==> src/rtl/vga_timing_pkg.sv <==
// 640x480@60 Hz timing constants shared by the sync generator and the pixel generator.
package vga_timing_pkg;

  localparam int unsigned COORD_W = 10;
  typedef logic [COORD_W-1:0] coord_t;

  localparam int unsigned H_DISPLAY = 640;
  localparam int unsigned H_FRONT   = 16;
  localparam int unsigned H_SYNC    = 96;
  localparam int unsigned H_BACK    = 48;
  localparam int unsigned V_DISPLAY = 480;
  localparam int unsigned V_FRONT   = 10;
  localparam int unsigned V_SYNC    = 2;
  localparam int unsigned V_BACK    = 33;

  localparam int unsigned H_TOTAL      = H_DISPLAY + H_FRONT + H_SYNC + H_BACK;
  localparam int unsigned V_TOTAL      = V_DISPLAY + V_FRONT + V_SYNC + V_BACK;
  localparam int unsigned H_SYNC_START = H_DISPLAY + H_FRONT;
  localparam int unsigned H_SYNC_END   = H_SYNC_START + H_SYNC - 1;
  localparam int unsigned V_SYNC_START = V_DISPLAY + V_FRONT;
  localparam int unsigned V_SYNC_END   = V_SYNC_START + V_SYNC - 1;

  function automatic logic in_display(coord_t x, coord_t y);
    return (int'(x) < H_DISPLAY) && (int'(y) < V_DISPLAY);
  endfunction

endpackage

==> src/rtl/vga_sync_gen_if.sv <==
// Timing bundle from the sync generator to the pixel generator and game logic.
interface vga_sync_gen_if;
  import vga_timing_pkg::*;

  logic   p_tick;
  coord_t pixel_x;
  coord_t pixel_y;
  logic   video_on;
  logic   hsync;
  logic   vsync;
  logic   line_tick;
  logic   frame_tick;

  modport master (
    output p_tick, pixel_x, pixel_y, video_on, hsync, vsync, line_tick, frame_tick
  );

  modport slave (
    input p_tick, pixel_x, pixel_y, video_on, hsync, vsync, line_tick, frame_tick
  );
endinterface

==> src/rtl/vga_sync_gen_tick.sv <==
// Pixel clock-enable divider: registered one-cycle p_tick every CLK_DIV clk_d edges.
module pixel_tick_div #(
  parameter int unsigned CLK_DIV = 4
) (
  input  logic clk_d,
  input  logic reset,
  output logic p_tick,
  output logic p_tick_pre
);

  localparam int unsigned DW = (CLK_DIV > 1) ? $clog2(CLK_DIV) : 1;
  localparam logic [DW-1:0] LAST = DW'(CLK_DIV - 1);

  logic [DW-1:0] div_cnt;

  // p_tick_pre is the value p_tick takes after the coming edge.
  assign p_tick_pre = (div_cnt == LAST);

  always_ff @(posedge clk_d or posedge reset) begin
    if (reset) begin
      div_cnt <= '0;
      p_tick  <= 1'b0;
    end else begin
      p_tick  <= p_tick_pre;
      div_cnt <= p_tick_pre ? '0 : div_cnt + DW'(1);
    end
  end

endmodule

==> src/rtl/vga_sync_gen.sv <==
// VGA sync generator: pixel/line counters with registered sync, blanking and strobes.
module vga_sync_gen #(
  parameter int unsigned CLK_DIV     = 4,
  parameter int unsigned H_DISPLAY   = vga_timing_pkg::H_DISPLAY,
  parameter int unsigned H_FRONT     = vga_timing_pkg::H_FRONT,
  parameter int unsigned H_SYNC      = vga_timing_pkg::H_SYNC,
  parameter int unsigned H_BACK      = vga_timing_pkg::H_BACK,
  parameter int unsigned V_DISPLAY   = vga_timing_pkg::V_DISPLAY,
  parameter int unsigned V_FRONT     = vga_timing_pkg::V_FRONT,
  parameter int unsigned V_SYNC      = vga_timing_pkg::V_SYNC,
  parameter int unsigned V_BACK      = vga_timing_pkg::V_BACK,
  parameter logic        SYNC_ACTIVE = 1'b0
) (
  input  logic           clk_d,
  input  logic           reset,
  vga_sync_gen_if.master sync
);
  import vga_timing_pkg::*;

  localparam int unsigned HT = H_DISPLAY + H_FRONT + H_SYNC + H_BACK;
  localparam int unsigned VT = V_DISPLAY + V_FRONT + V_SYNC + V_BACK;

  localparam coord_t H_LAST   = coord_t'(HT - 1);
  localparam coord_t V_LAST   = coord_t'(VT - 1);
  localparam coord_t H_VIS    = coord_t'(H_DISPLAY);
  localparam coord_t V_VIS    = coord_t'(V_DISPLAY);
  localparam coord_t HS_FIRST = coord_t'(H_DISPLAY + H_FRONT);
  localparam coord_t HS_LAST  = coord_t'(H_DISPLAY + H_FRONT + H_SYNC - 1);
  localparam coord_t VS_FIRST = coord_t'(V_DISPLAY + V_FRONT);
  localparam coord_t VS_LAST  = coord_t'(V_DISPLAY + V_FRONT + V_SYNC - 1);

  logic   p_tick, p_tick_pre;
  coord_t h_cnt, v_cnt, h_next, v_next;
  logic   h_wrap;
  logic   video_on, hsync, vsync, line_tick, frame_tick;

  pixel_tick_div #(.CLK_DIV(CLK_DIV)) u_div (
    .clk_d      (clk_d),
    .reset      (reset),
    .p_tick     (p_tick),
    .p_tick_pre (p_tick_pre)
  );

  always_comb begin
    h_wrap = p_tick && (h_cnt == H_LAST);
    h_next = h_cnt;
    v_next = v_cnt;
    if (p_tick) begin
      h_next = h_wrap ? '0 : h_cnt + coord_t'(1);
    end
    if (h_wrap) begin
      v_next = (v_cnt == V_LAST) ? '0 : v_cnt + coord_t'(1);
    end
  end

  // Decodes use next-state counters so every output moves on the same edge as pixel_x/pixel_y.
  always_ff @(posedge clk_d or posedge reset) begin
    if (reset) begin
      h_cnt      <= '0;
      v_cnt      <= '0;
      video_on   <= 1'b1;
      hsync      <= ~SYNC_ACTIVE;
      vsync      <= ~SYNC_ACTIVE;
      line_tick  <= 1'b0;
      frame_tick <= 1'b0;
    end else begin
      h_cnt      <= h_next;
      v_cnt      <= v_next;
      video_on   <= (h_next < H_VIS) && (v_next < V_VIS);
      hsync      <= ((h_next >= HS_FIRST) && (h_next <= HS_LAST)) ? SYNC_ACTIVE : ~SYNC_ACTIVE;
      vsync      <= ((v_next >= VS_FIRST) && (v_next <= VS_LAST)) ? SYNC_ACTIVE : ~SYNC_ACTIVE;
      line_tick  <= p_tick_pre && (h_next == H_LAST);
      frame_tick <= p_tick_pre && (h_next == H_LAST) && (v_next == V_LAST);
    end
  end

  assign sync.p_tick     = p_tick;
  assign sync.pixel_x    = h_cnt;
  assign sync.pixel_y    = v_cnt;
  assign sync.video_on   = video_on;
  assign sync.hsync      = hsync;
  assign sync.vsync      = vsync;
  assign sync.line_tick  = line_tick;
  assign sync.frame_tick = frame_tick;

endmodule

==> src/flat_wrapper.sv <==
// flat-port wrapper written by rule: the top's interface ports become plain ports
module vga_sync_gen_flat import vga_timing_pkg::*;
#(
  parameter int unsigned CLK_DIV     = 4,
  parameter int unsigned H_DISPLAY   = vga_timing_pkg::H_DISPLAY,
  parameter int unsigned H_FRONT     = vga_timing_pkg::H_FRONT,
  parameter int unsigned H_SYNC      = vga_timing_pkg::H_SYNC,
  parameter int unsigned H_BACK      = vga_timing_pkg::H_BACK,
  parameter int unsigned V_DISPLAY   = vga_timing_pkg::V_DISPLAY,
  parameter int unsigned V_FRONT     = vga_timing_pkg::V_FRONT,
  parameter int unsigned V_SYNC      = vga_timing_pkg::V_SYNC,
  parameter int unsigned V_BACK      = vga_timing_pkg::V_BACK,
  parameter logic        SYNC_ACTIVE = 1'b0
)
  (clk_d, reset, sync_p_tick, sync_pixel_x, sync_pixel_y, sync_video_on, sync_hsync, sync_vsync, sync_line_tick, sync_frame_tick);
  vga_sync_gen_if sync_i ();
  input  logic clk_d;
  input  logic reset;
  output wire logic [$bits(sync_i.p_tick)-1:0] sync_p_tick;
  output wire logic [$bits(sync_i.pixel_x)-1:0] sync_pixel_x;
  output wire logic [$bits(sync_i.pixel_y)-1:0] sync_pixel_y;
  output wire logic [$bits(sync_i.video_on)-1:0] sync_video_on;
  output wire logic [$bits(sync_i.hsync)-1:0] sync_hsync;
  output wire logic [$bits(sync_i.vsync)-1:0] sync_vsync;
  output wire logic [$bits(sync_i.line_tick)-1:0] sync_line_tick;
  output wire logic [$bits(sync_i.frame_tick)-1:0] sync_frame_tick;
  assign sync_p_tick = sync_i.p_tick;
  assign sync_pixel_x = sync_i.pixel_x;
  assign sync_pixel_y = sync_i.pixel_y;
  assign sync_video_on = sync_i.video_on;
  assign sync_hsync = sync_i.hsync;
  assign sync_vsync = sync_i.vsync;
  assign sync_line_tick = sync_i.line_tick;
  assign sync_frame_tick = sync_i.frame_tick;
  vga_sync_gen #(.CLK_DIV(CLK_DIV), .H_DISPLAY(H_DISPLAY), .H_FRONT(H_FRONT), .H_SYNC(H_SYNC), .H_BACK(H_BACK), .V_DISPLAY(V_DISPLAY), .V_FRONT(V_FRONT), .V_SYNC(V_SYNC), .V_BACK(V_BACK), .SYNC_ACTIVE(SYNC_ACTIVE)) u_core (.clk_d(clk_d), .reset(reset), .sync(sync_i));
endmodule
==> config.mk <==
export PLATFORM = asap7
export DESIGN_NAME = vga_sync_gen_flat
export DESIGN_NICKNAME = d
export VERILOG_FILES = /design/src/rtl/vga_timing_pkg.sv /design/src/rtl/vga_sync_gen_if.sv /design/src/rtl/vga_sync_gen_tick.sv /design/src/rtl/vga_sync_gen.sv /design/src/flat_wrapper.sv
export SDC_FILE = /design/constraint.sdc
export NUM_CORES = 1
export LEC_CHECK = 0
export BUFFER_PORTS_ARGS = -buffer_cell BUFx4_ASAP7_75t_R
export CAP_MARGIN = 0
export CORE_MARGIN = 1
export CORE_UTILIZATION = 24
export CORNER = TC
export DETAILED_ROUTE_END_ITERATION = 10
export MAX_ROUTING_LAYER = M5
export PLACE_DENSITY = 0.44
export SYNTH_ARGS = -nofsm -noshare
export SYNTH_HDL_FRONTEND = slang
export SYNTH_SLANG_ARGS = --single-unit
==> constraint.sdc <==
# times in ps, capacitances in fF
create_clock -name clk_d -period 430 [get_ports clk_d]
set_input_delay 86 -clock clk_d [delete_from_list [all_inputs] [get_ports clk_d]]
set_output_delay 86 -clock clk_d [all_outputs]
set_load 10 [all_outputs]
Word level (Yosys, flattened, before mapping)
Index checks and enable logic that the tools add are counted.

Add/sub/neg operators: 3. $lt $le $gt $ge: 6. Equality and inequality tests: 5. Reduce and logical (&&, ||, !) cells: 6. Multiplexer cells: 7.

Operators with widths (count): equality test 10 bit (second input constant) (4); 2-to-1 mux 10 bit (4); adder 10 x 1 -> 10 bit (second input constant) (2); >= comparator 10 bit (second input constant) (1); >= comparator 10 x 9 -> 1 bit (second input constant) (1); less-or-equal comparator 10 bit (second input constant) (1); less-or-equal comparator 10 x 9 -> 1 bit (second input constant) (1); < comparator 10 bit (second input constant) (1); < comparator 10 x 9 -> 1 bit (second input constant) (1); logical AND 1 bit (6); adder 2 x 1 -> 2 bit (second input constant) (1); equality test 2 bit (second input constant) (1); 2-to-1 mux 1 bit (2); 2-to-1 mux 2 bit (1).

Word-level logic and storage cells: 36. Register bits: 28. Output and inout port bits: 26.

Longest topological paths before layout
Gate-level depths: netlist (run 1).

Word-level depth: 7. Depth in mapped cells: 9. Mapped depth without buffers: 7.

Cells and area by module
From an unflattened synthesis (run 1), not the netlist that was laid out.

Cell total of the unflattened synthesis: 163. Area total of the unflattened synthesis: 23.372 um^2.

Modules (own cells, without submodules): vga_sync_gen (instances 1, area each 21.841 um^2, cells each 155); pixel_tick_div (instances 1, area each 1.531 um^2, cells each 8).

Worst setup path before layout (run 1)
Ideal clock, no wire load.

Path type: reg2reg. Start: register u_core.h_cnt[3], in the netlist u_core.sync.pixel_x[3]. End: register u_core.frame_tick, in the netlist u_core.sync.frame_tick. Path slack: 61.7 ps. Stages on the path, launching flop included: 8. Data required time: 407.3 ps. Arrival time: 345.6 ps. Path through: DFFASRHQNx1 OR5x1 BUFx3 OR4x1 OR5x1 XNOR2x2 AND4x1 AND5x2.

Cells in the longest elaborated chain, start to end: 7. Elaborated cells between the ends (all ways): 10. Those cells by class: add/sub: 1; eq/ne: 3; mux: 3; reduce/logical: 3.

Ends and longest elaborated chain: from (decl) (line vga_sync_gen.sv:33) `coord_t h_cnt, v_cnt, h_next, v_next;`; from (signal assigned) (line vga_sync_gen.sv:67) `h_cnt <= h_next;`; branches (longest 6 deep; another with adder 10 x 1 -> 10 bit); logical AND 1 bit * (line vga_sync_gen.sv:73) `frame_tick <= p_tick_pre && (h_next == H_LAST) && (v_next == V_LAST);`; to (signal assigned) (line vga_sync_gen.sv:73); to (decl) (line vga_sync_gen.sv:35) `logic video_on, hsync, vsync, line_tick, frame_tick;`.

Mark *: on every way between the ends.

Worst setup path in the final report (run 1)
Start: register u_core.h_cnt[0], in the netlist u_core.sync.pixel_x[0]. End: register u_core.frame_tick, in the netlist u_core.sync.frame_tick.

The elaborated chain is that of the path after synthesis.

==> results by group, run 1 <==
CTS
  • Clock sinks: 28
  • CTS H-Tree Depth: 1
  • Hold-fix buffers, CTS: 0
  • Cts bufs inserted: 3
  • CTS tree: built
  • Max Root-Sink Buffers: 2
  • Resized cells post-CTS: 0
  • Root Buffer Master: BUFx2
  • Post-CTS Setup Bufs: 0
  • Skew-Pair Late Insertion Delay: 54 ps
  • Clock slew at reported path FFs: 51 ps

Finish
  • Area occupied by multi-input gates: 9.97 sq um
  • Number of diodes: 0
  • Nets: 215
  • Layout cell share with drive strength beyond 1: 30.2%
  • Commonest non-fill, non-tap cell in the layout: INVx1
  • Most frequent cells in the layout: INVx1, DFFASRHQNx1, TIEHIx1, BUFx4, XNOR2x2
  • FF+latch area: 10.6 sq um
  • Fillers: 483
  • Area grow syn2layout: 26.7%

Timing
  • Worst slew margin: 53.9%
  • Final min period: 392 ps
  • Final setup margin: 37.5 ps
  • Total negative slack: 0 ps
  • Slew Viols, Final: 0
  • Fin crit share: 91.3%
  • Max Clk Rate: 2550 MHz
  • Final setup viols: 0
  • Min Hold Slack: 57.1 ps
  • Final hold vios: 0
  • RSZ-0062 raised after global routing: false
  • Slew @ Worst Pin: 147 ps
  • Clock skew: 5.17 ps

Critical path
  • Most used cell, CP: OR5x1
  • Reg2reg setup slack: 38 ps
  • Startpoint type of the worst setup path: flip-flop
  • CP max FO: 7
  • CP endpoint kind: flip-flop
  • Required time worst endpoint: 468 ps
  • Slowest CP cell: DFFASRHQNx1
  • Worst Setup Path Type: flip-flop to flip-flop
  • Cell Chain, Critical Path: OR5x1 > OR4x1 > OR5x1 > XNOR2x2 > AND4x1 > AND5x2
  • FF-to-FF path depth: 6
  • CP peak stage delay: 84 ps
  • Worst Path Arrival: 431 ps

Power and ir drop
  • Overall Power: 82.9 uW
  • Leakage: 24.1 nW
  • Power per Cell Area: 2900 mW/mm^2
  • Peak VDD IR: 0.00101 V

Detailed routing
  • WL final: 442 um
  • Mean routed wirelength per cell: 1.57 um
  • Vias: 1535
  • Remaining DRCs: 0
  • Via density per instance: 5.44
  • First drt pass iteration count: 2
  • Antenna-violating nets left: 0
  • Iteration-0 DRC count of the detailed router: 29

Status
  • Status: complete, no violations

Synth
  • Area contributors post-synth: DFFASRHQNx1, XNOR2x2, INVx1
  • Yosys cell types: 24
  • #FFs+latches synth: 28
  • Cell Area, Synth: 22.6 sq um
  • Largest area contributor in the netlist: DFFASRHQNx1
  • Synthesized instance count: 157
  • Warnings, synthesis: 1
  • Sequential fraction of the synthesis area: 47.0%
  • Synth Area per Inst: 0.144 sq um
  • Post-synth top area share: 47.0%

Floorplan
  • DIE AREA: 137 sq um
  • Top-level port count: 28
  • Initial Util: 24.7%
  • Die width: 11.7 um
  • Core area: 91.3 sq um
  • Die H: 11.7 um
  • Cell Rows: 35

Min path
  • Hold Path Class: flip-flop to flip-flop
  • Hold path depth: 0

Place
  • Post-detail-place hpwl: 352 um
  • Setup slack at placement: 43.9 ps
  • Port Buffers: 27
  • Gpl congestion: 0.547

Global route
  • Pin count of the biggest net entering global routing: 17
  • Grt ovf: 0
  • First-pass GRT wire length: 730 um
  • GRT Util Overall: 5.39%
  • Vias in the first global route: 1503

Flow run
  • Max_cap viols: 0
==> final timing paths <==
kind	startpoint	end
setup reg to reg	u_core.sync.pixel_x[0]	u_core.sync.frame_tick
hold reg to reg	u_core.u_div.div_cnt[0]	u_core.u_div.div_cnt[0]
hold / removal	u_core.u_div.div_cnt[0]	u_core.u_div.div_cnt[0]
min in group asynchronous	reset	u_core.sync.pixel_y[5]
setup / recovery	u_core.sync.pixel_x[0]	u_core.sync.frame_tick
max in group asynchronous	reset	u_core.sync.pixel_x[6]
==> Yosys cell counts, drive strengths merged <==
cell,number
INV,35
OR5,4
OR4,12
OA21,2
NOR2,9
NAND3,2
AND5,3
AND3,8
OAI21,3
TIEHI,1
OR3,5
AO21,5
XNOR2,15
AND4,3
BUF,5
AND2,5
OAI22,1
OR2,5
XOR2,1
NAND2,5
DFFASRHQN,28
==> power by group <==
part | internal [mW] | switching (mW) | total [mW]
Clock | 0.00833 | 0.0246 | 0.0329
Combinational | 0.000414 | 0.00327 | 0.00370
Sequential | 0.0462 | 0 | 0.0462
==> critical path: cells and delay by family, from the launching register on <==
family        cells  cell delay [ps]
xor+xnor          1               32
flops             1               84
simple gates      5              258
==> sequential cells by signal (all words and copies together) (netlist names) <==
signal	flops
u_core.u_div.div_cnt	2
u_core.sync.line_tick	1
u_core.sync.pixel_y	10
u_core.sync.frame_tick	1
u_core.sync.video_on	1
u_core.sync.pixel_x	10
u_core.u_div.p_tick	1
u_core.sync.vsync	1
u_core.sync.hsync	1
==> stage by stage <==
| step | instance area, sq um | utilization (%) | instances |
|---|---|---|---|
| after floorplan | 23.8 | - | 184 |
| after detailed placement | 28.3 | 31.0 | 278 |
| final | 28.6 | 31.3 | 282 |
| after global routing | 28.6 | 31.3 | 282 |
| after CTS | 28.6 | 31.3 | 282 |
| after global placement | 28.3 | 31.0 | 278 |
==> cells by family after synthesis <==
family	after synthesis	share of synthesized area (%)
simple gates	61	27.8
buf+inv	40	8.65
flops	28	47.0
xor+xnor	16	11.4
compound gates	11	5.04
other cells	1	0.194
==> per-layer routing <==
| metal | share of wire, % | global-route usage (%) | vias to the layer above | routed length, um |
|---|---|---|---|---|
| M1 | - | - | 589 | - |
| M5 | 3.4 | 1.22 | 0 | 15 |
| M6 | 0 | - | 0 | 0 |
| M7 | 0 | - | - | 0 |
| M3 | 47 | 7.94 | 55 | 209 |
| M4 | 4.1 | 0.911 | 19 | 18 |
| M2 | 45 | 10.1 | 872 | 199 |
==> final cells by class <==
class                           count  share of cell area [%]
Sequential cell                    28                    37.1
Multi-Input combinational cell     88                    34.9
Timing Repair Buffer               29                    10.2
Tap cell                           70                    7.14
Inverter                           35                    5.35
Tie cell                           28                    4.28
Clock buffer                        3                   0.765
Clock inverter                      1                   0.255
Power figures use the tool's default switching activity.
==> run 2: changes to the inputs <==
ABC_AREA = 1   (was unset)
==> results by group, run 2 <==
Status
  • Status: complete, no violations (unchanged)

Floorplan
  • Initial Util: 24.7% (about the same)
  • Die H: 12.5 um (was 11.7 um)
  • Die width: 12.5 um (was 11.7 um)
  • DIE AREA: 157 sq um (was 137 sq um)
  • Top-level port count: 28 (unchanged)
  • Cell Rows: 38 (was 35)
  • Core area: 107 sq um (was 91.3 sq um)

Timing
  • Fin crit share: 74.2% (was 91.3%)
  • Final hold vios: 0 (unchanged)
  • Max Clk Rate: 3130 MHz (was 2550 MHz)
  • Slew Viols, Final: 0 (unchanged)
  • Total negative slack: 0 ps (unchanged)
  • Final setup viols: 0 (unchanged)
  • Slew @ Worst Pin: 105 ps (was 147 ps)
  • RSZ-0062 raised after global routing: false (unchanged)
  • Clock skew: 6.09 ps (was 5.17 ps)
  • Final min period: 319 ps (was 392 ps)
  • Worst slew margin: 67.2% (was 53.9%)

Power and ir drop
  • Register share of total power: 57.6% (was 55.8%)
  • Peak VDD IR: 0.00113 V (was 0.00101 V)
  • Clk pwr share: 37.7% (was 39.7%)
  • Switch share: 32.7% (was 33.6%)
  • Overall Power: 80.3 uW (was 82.9 uW)
  • Combinational Power Share: 4.7% (was 4.5%)
  • Internal: 54.0 uW (was 55.0 uW)
  • Leakage: 27.3 nW (was 24.1 nW)
  • NetSw: 26.2 uW (was 27.9 uW)
  • Power per Cell Area: 2430 mW/mm^2 (was 2900 mW/mm^2)

CTS
  • Clock sinks: 28 (unchanged)
  • Cts bufs inserted: 3 (unchanged)
  • Hold-fix buffers, CTS: 0 (unchanged)
  • Clock slew at reported path FFs: 48 ps (was 51 ps)
  • CTS H-Tree Depth: 1 (unchanged)
  • Max Root-Sink Buffers: 2 (unchanged)
  • CTS tree: built (unchanged)
  • Resized cells post-CTS: 0 (unchanged)
  • Skew-Pair Late Insertion Delay: 53 ps (was 54 ps)
  • Post-CTS Setup Bufs: 0 (unchanged)
  • Root Buffer Master: BUFx2 (unchanged)

Critical path
  • Startpoint type of the worst setup path: flip-flop (unchanged)
  • CP max FO: 4 (was 7)
  • CP endpoint kind: flip-flop (unchanged)
  • CP peak stage delay: 87 ps (was 84 ps)
  • Most used cell, CP: NOR2x2 (was OR5x1)
  • Worst Setup Path Type: flip-flop to flip-flop (unchanged)
  • Cell Chain, Critical Path: NOR2x2 > NAND2x2 > NOR2x2 > NAND3x2 > INVx2 > NAND3x1 > AOI21x1 > NOR2x1 > NAND2x1 > NOR2x2 (was OR5x1 > OR4x1 > OR5x1 > XNOR2x2 > AND4x1 > AND5x2)
  • Slowest CP cell: DFFASRHQNx1 (unchanged)
  • Worst Path Arrival: 357 ps (was 431 ps)
  • Reg2reg setup slack: 111 ps (was 38 ps)
  • Required time worst endpoint: 468 ps (about the same)

Detailed routing
  • Via density per instance: 5.07 (was 5.44)
  • Iteration-0 DRC count of the detailed router: 45 (was 29)
  • M3 WL: 255 um (was 209 um)
  • Antenna-violating nets left: 0 (unchanged)
  • Mean routed wirelength per cell: 1.55 um (was 1.57 um)
  • Vias: 1658 (was 1535)
  • First drt pass iteration count: 3 (was 2)
  • WL final: 507 um (was 442 um)
  • M2 wire length: 212 um (was 199 um)
  • Remaining DRCs: 0 (unchanged)
  • M4 routed WL: 26 um (was 18 um)

Finish
  • Area grow syn2layout: 24.3% (was 26.7%)
  • Commonest non-fill, non-tap cell in the layout: INVx1 (unchanged)
  • Most frequent cells in the layout: INVx1, DFFASRHQNx1, TIEHIx1, BUFx4, NOR2x1 (was INVx1, DFFASRHQNx1, TIEHIx1, BUFx4, XNOR2x2)
  • Post-layout util: 30.7% (was 31.3%)
  • Nets: 255 (was 215)
  • Fillers: 534 (was 483)
  • Number of diodes: 0 (unchanged)
  • Layout cell share with drive strength beyond 1: 30.7% (was 30.2%)

Synth
  • FFs w/ async S/R, synth: 100% (unchanged)
  • Sequential fraction of the synthesis area: 39.9% (was 47.0%)
  • Warnings, synthesis: 1 (unchanged)
  • Area contributors post-synth: DFFASRHQNx1, NOR2x1, INVx1 (was DFFASRHQNx1, XNOR2x2, INVx1)
  • Cell Area, Synth: 26.6 sq um (was 22.6 sq um)
  • Post-synth top area share: 39.9% (was 47.0%)
  • Most common cell in the netlist: INVx1 (unchanged)
  • Synth Flop Type: DFFASRHQNx1 (unchanged)
  • #FFs+latches synth: 28 (unchanged)
  • Synthesized instance count: 193 (was 157)
  • Yosys cell types: 24 (unchanged)
  • Largest area contributor in the netlist: DFFASRHQNx1 (unchanged)
  • Synth Area per Inst: 0.138 sq um (was 0.144 sq um)
  • Most frequent cells after synthesis: INVx1, DFFASRHQNx1, NOR2x1, NAND2x1 (was INVx1, DFFASRHQNx1, XNOR2x2, OR4x1, NOR2x1)

Global route
  • Vias in the first global route: 1627 (was 1503)
  • Grt ovf: 0 (unchanged)
  • Pin count of the biggest net entering global routing: 19 (was 17)
  • GR Util M2: 9.39% (was 10.1%)
  • GRT Util Overall: 5.45% (was 5.39%)
  • M4 Use GR: 1.30% (was 0.911%)
  • First-pass GRT wire length: 805 um (was 730 um)
  • Grt peak-use layer: M2 (unchanged)
  • Grt M3 use: 8.74% (was 7.94%)

Place
  • Port Buffers: 27 (unchanged)
  • Gpl congestion: 0.547 (about the same)
  • Post-detail-place hpwl: 428 um (was 352 um)

Flow run
  • Max_cap viols: 0 (unchanged)

Min path
  • Hold Path Class: flip-flop to flip-flop (unchanged)
run 2: cell count changes after synthesis, sizes merged, moves of 7 or more:
cell   before  now
AOI21       0   10
OR4        12    0
INV        35   45
NOR2        9   36
AND2        5   12
XNOR2      15    0
NAND3       2    9
NAND2       5   23
run 2: power groups by stage:
stage               clock network, mW  registers (mW)  logic [mW]
floorplan                           0          0.0481     0.00295
global placement                    0          0.0481     0.00383
detailed placement                  0          0.0481     0.00383
CTS                            0.0314          0.0462     0.00383
global route                   0.0334          0.0462     0.00422
finish                         0.0302          0.0463     0.00381
run 2: metal layers:
| layer | part of all wire (%) | up-vias |
|---|---|---|
| M2 | 42 | 918 |
| M7 | 0 | - |
| M1 | - | 663 |
| M4 | 5.1 | 15 |
| M3 | 50 | 62 |
| M5 | 2.6 | 0 |
| M6 | 0 | 0 |
run 2: path summary, 6_finish.rpt:
check | startpoint | endpoint | depth (start not counted)
max | u_core.u_div.p_tick | u_core.sync.video_on | 10
min | u_core.u_div.div_cnt[0] | u_core.u_div.div_cnt[0] | 0
max reg2reg | u_core.u_div.p_tick | u_core.sync.video_on | 10
min reg2reg | u_core.u_div.div_cnt[0] | u_core.u_div.div_cnt[0] | 0
max in group asynchronous | reset | u_core.sync.pixel_y[0] | 3
min in group asynchronous | reset | u_core.sync.pixel_y[5] | 2
run 2: worst max-delay path: cells and delay by family (launching register included):
| kind | cells | cell delay (ps) |
|---|---|---|
| buffers and inverters | 1 | 23 |
| AND/OR/NAND/NOR | 8 | 170 |
| flip-flops | 1 | 87 |
| AO/OA/AOI/OAI | 1 | 20 |
run 2: kinds of logic after synthesis:
family,Yosys count,share of synthesized area [%]
and+or+nand+nor,92,38.9
DFF,28,39.9
AOI/OAI and AO/OA,21,9.05
other,1,0.165
xor gates and xnor gates,6,3.62
buffers and inverters,45,8.28
run 2: stage by stage:
step	cells	hold WS [ps]	setup WS, ps	cell area, sq um
global route	327	55.4	96.4	33.0
global placement	324	52.3	122	32.8
finish	327	52.5	111	33.0
detailed placement	324	52.6	118	32.8
CTS	327	52.9	110	33.0
floorplan	220	51.0	114	27.8
run 2: cell type report:
| type | instances | area [sq um] | share of cell area [%] |
|---|---|---|---|
| Sequential cell | 28 | 10.6 | 32.1 |
| Tap cell | 76 | 2.22 | 6.71 |
| Clock buffer | 3 | 0.219 | 0.662 |
| Timing Repair Buffer | 28 | 2.84 | 8.61 |
| Multi-Input combinational cell | 119 | 13.7 | 41.5 |
| Tie cell | 28 | 1.22 | 3.71 |
| Inverter | 45 | 2.20 | 6.66 |
==> run 3: changes to the inputs <==
clock period = 310 ps   (was 430 ps; I/O delays follow)
==> results by group, run 3 (synthesis results as in run 2) <==
Critical path
  • Bufs and invs on worst path: 2 (was 1)
  • Reg2reg start: u_core.sync.pixel_x[2] (was u_core.u_div.p_tick)
  • CP peak stage delay: 78 ps (was 87 ps)
  • CP endpoint kind: flip-flop (unchanged)
  • CP Launch Point: u_core.sync.pixel_x[2] (was u_core.u_div.p_tick)
  • Required time worst endpoint: 347 ps (was 468 ps)
  • Startpoint type of the worst setup path: flip-flop (unchanged)
  • CP max FO: 3 (was 4)
  • Slowest CP cell: DFFASRHQNx1 (unchanged)
  • Cell Chain, Critical Path: BUFx3 > OR3x1 > NOR3x1 > NAND2x1 > INVx2 > NAND2x1 > AND2x4 > NAND2x1 > NAND2x1 > NOR2x2 (was NOR2x2 > NAND2x2 > NOR2x2 > NAND3x2 > INVx2 > NAND3x1 > AOI21x1 > NOR2x1 > NAND2x1 > NOR2x2)
  • Worst Path Arrival: 334 ps (was 357 ps)
  • Most used cell, CP: NAND2x1 (was NOR2x2)
  • Worst Setup Path Type: flip-flop to flip-flop (unchanged)
  • Worst path top cell family by delay: simple AND/OR/NAND/NOR gates (unchanged)

Place
  • Gpl congestion: 0.539 (was 0.547)
  • Port Buffers: 27 (unchanged)
  • Post-detail-place hpwl: 439 um (was 428 um)
  • Setup slack at placement: 15.6 ps (was 118 ps)
  • Placed cell count: 336 (was 324)
  • Placed instance area: 33.9 sq um (was 32.8 sq um)

Finish
  • Most frequent cells in the layout: INVx1, DFFASRHQNx1, TIEHIx1, BUFx4, NOR2x1 (unchanged)
  • Area grow syn2layout: 29.3% (was 24.3%)
  • Number of diodes: 0 (unchanged)
  • Nets: 268 (was 255)
  • Fillers: 546 (was 534)
  • Post-route insts no fill: 341 (was 327)
  • Finished Cell Area: 34.4 sq um (was 33.0 sq um)
  • FF+latch area: 10.6 sq um (unchanged)
  • Post-layout util: 32.0% (was 30.7%)
  • Layout cell share with drive strength beyond 1: 34.7% (was 30.7%)
  • Commonest non-fill, non-tap cell in the layout: INVx1 (unchanged)
  • Area occupied by multi-input gates: 13.7 sq um (unchanged)

Detailed routing
  • M2 wire length: 210 um (was 212 um)
  • WL final: 504 um (was 507 um)
  • Mean routed wirelength per cell: 1.48 um (was 1.55 um)
  • Vias: 1671 (was 1658)
  • First drt pass iteration count: 2 (was 3)
  • Remaining DRCs: 0 (unchanged)
  • Antenna-violating nets left: 0 (unchanged)
  • Via density per instance: 4.90 (was 5.07)
  • M3 WL: 258 um (was 255 um)
  • Iteration-0 DRC count of the detailed router: 24 (was 45)
  • M4 routed WL: 22 um (was 26 um)

Floorplan
  • DIE AREA: 157 sq um (unchanged)
  • Die width: 12.5 um (unchanged)
  • Core area: 107 sq um (unchanged)
  • Top-level port count: 28 (unchanged)
  • Initial Util: 24.7% (unchanged)
  • Die H: 12.5 um (unchanged)
  • Cell Rows: 38 (unchanged)

Timing
  • Fin crit share: 95.7% (was 74.2%)
  • Slew @ Worst Pin: 117 ps (was 105 ps)
  • Total negative slack: 0 ps (unchanged)
  • Slew Viols, Final: 0 (unchanged)
  • Final setup margin: 13.3 ps (was 111 ps)
  • Final setup viols: 0 (unchanged)
  • Worst slew margin: 63.5% (was 67.2%)
  • Final min period: 297 ps (was 319 ps)
  • Final hold vios: 0 (unchanged)
  • RSZ-0062 raised after global routing: false (unchanged)
  • Max Clk Rate: 3370 MHz (was 3130 MHz)
  • Clock skew: 5.48 ps (was 6.09 ps)

Power and ir drop
  • Combinational Power Share: 4.5% (was 4.7%)
  • Power per Cell Area: 3560 mW/mm^2 (was 2430 mW/mm^2)
  • Clk pwr share: 43.0% (was 37.7%)
  • Internal: 85.9 uW (was 54.0 uW)
  • Switch share: 29.7% (was 32.7%)
  • NetSw: 36.4 uW (was 26.2 uW)
  • Peak VDD IR: 0.00158 V (was 0.00113 V)
  • Register share of total power: 52.5% (was 57.6%)
  • Leakage: 30.2 nW (was 27.3 nW)

CTS
  • Cts bufs inserted: 3 (unchanged)
  • Max Root-Sink Buffers: 2 (unchanged)
  • Clock sinks: 28 (unchanged)
  • Skew-Pair Late Insertion Delay: 52 ps (was 53 ps)
  • CTS H-Tree Depth: 1 (unchanged)
  • Root Buffer Master: BUFx2 (unchanged)
  • Clock slew at reported path FFs: 47 ps (was 48 ps)
  • CTS tree: built (unchanged)

Global route
  • GRT Util Overall: 5.46% (was 5.45%)
  • First-pass GRT wire length: 811 um (was 805 um)
  • Vias in the first global route: 1673 (was 1627)
  • Grt ovf: 0 (unchanged)
  • Pin count of the biggest net entering global routing: 16 (was 19)

Min path
  • Hold Path Class: input pin to asynchronous set/reset pin (was flip-flop to flip-flop)

Flow run
  • Max_cap viols: 0 (unchanged)

Status
  • Status: complete, no violations (unchanged)
run 3: final timing paths:
kind                                           endpoint  slack (ps)  cells after the start
worst min register to register  u_core.u_div.div_cnt[0]          53                      0
worst min-delay path             u_core.sync.frame_tick          36                      2
min in group clk_d              u_core.u_div.div_cnt[0]          53                      0
worst max register to register     u_core.sync.video_on          13                     10
worst max-delay path               u_core.sync.video_on          13                     10
max in group asynchronous        u_core.sync.pixel_y[9]         197                      3
run 3: area by class of cell:
| class | count | area share (%) |
|---|---|---|
| Clock buffer | 4 | 1.15 |
| Inverter | 45 | 6.49 |
| Multi-Input combinational cell | 119 | 39.9 |
| Sequential cell | 28 | 30.9 |
| Tap cell | 76 | 6.45 |
| Tie cell | 28 | 3.56 |
| Timing Repair Buffer | 41 | 11.6 |
run 3: stage by stage:
step / total power [mW] / hold slack (ps)
after floorplan: 0.0709 / 51.0
after global placement: 0.0724 / 52.3
after detailed placement: 0.0724 / 53.6
after CTS: 0.125 / 36.5
after global routing: 0.127 / 37.1
final: 0.122 / 35.9
run 3: metal layers:
metal	share of wire, %	track usage, %
M2	42	9.42
M3	51	8.88
M4	4.4	1.30
M5	2.6	0.700
M6	0	-
M7	0	-
run 3: worst reg2reg max path, stage delays in order, from the launching register on:
cell and delay (ps):
DFFASRHQNx1 78, BUFx3 29, OR3x1 37, NOR3x1 25, NAND2x1 20, INVx2 18
NAND2x1 13, AND2x4 22, NAND2x1 14, NAND2x1 16, NOR2x2 10
run 3: timing repair:
action,CTS,global route
hold buffers,0,0
gates resized for setup,0,1
setup buffers,0,1
endpoints found under the setup margin,0,1
run 3: power by group through the flow:
stage / Clock, mW / Combinational, mW / Sequential (mW)
final: 0.0525 / 0.00556 / 0.0642
after floorplan: 0 / 0.00408 / 0.0668
after global placement: 0 / 0.00559 / 0.0668
after CTS: 0.0550 / 0.00562 / 0.0641
after detailed placement: 0 / 0.00562 / 0.0668
after global routing: 0.0571 / 0.00616 / 0.0641
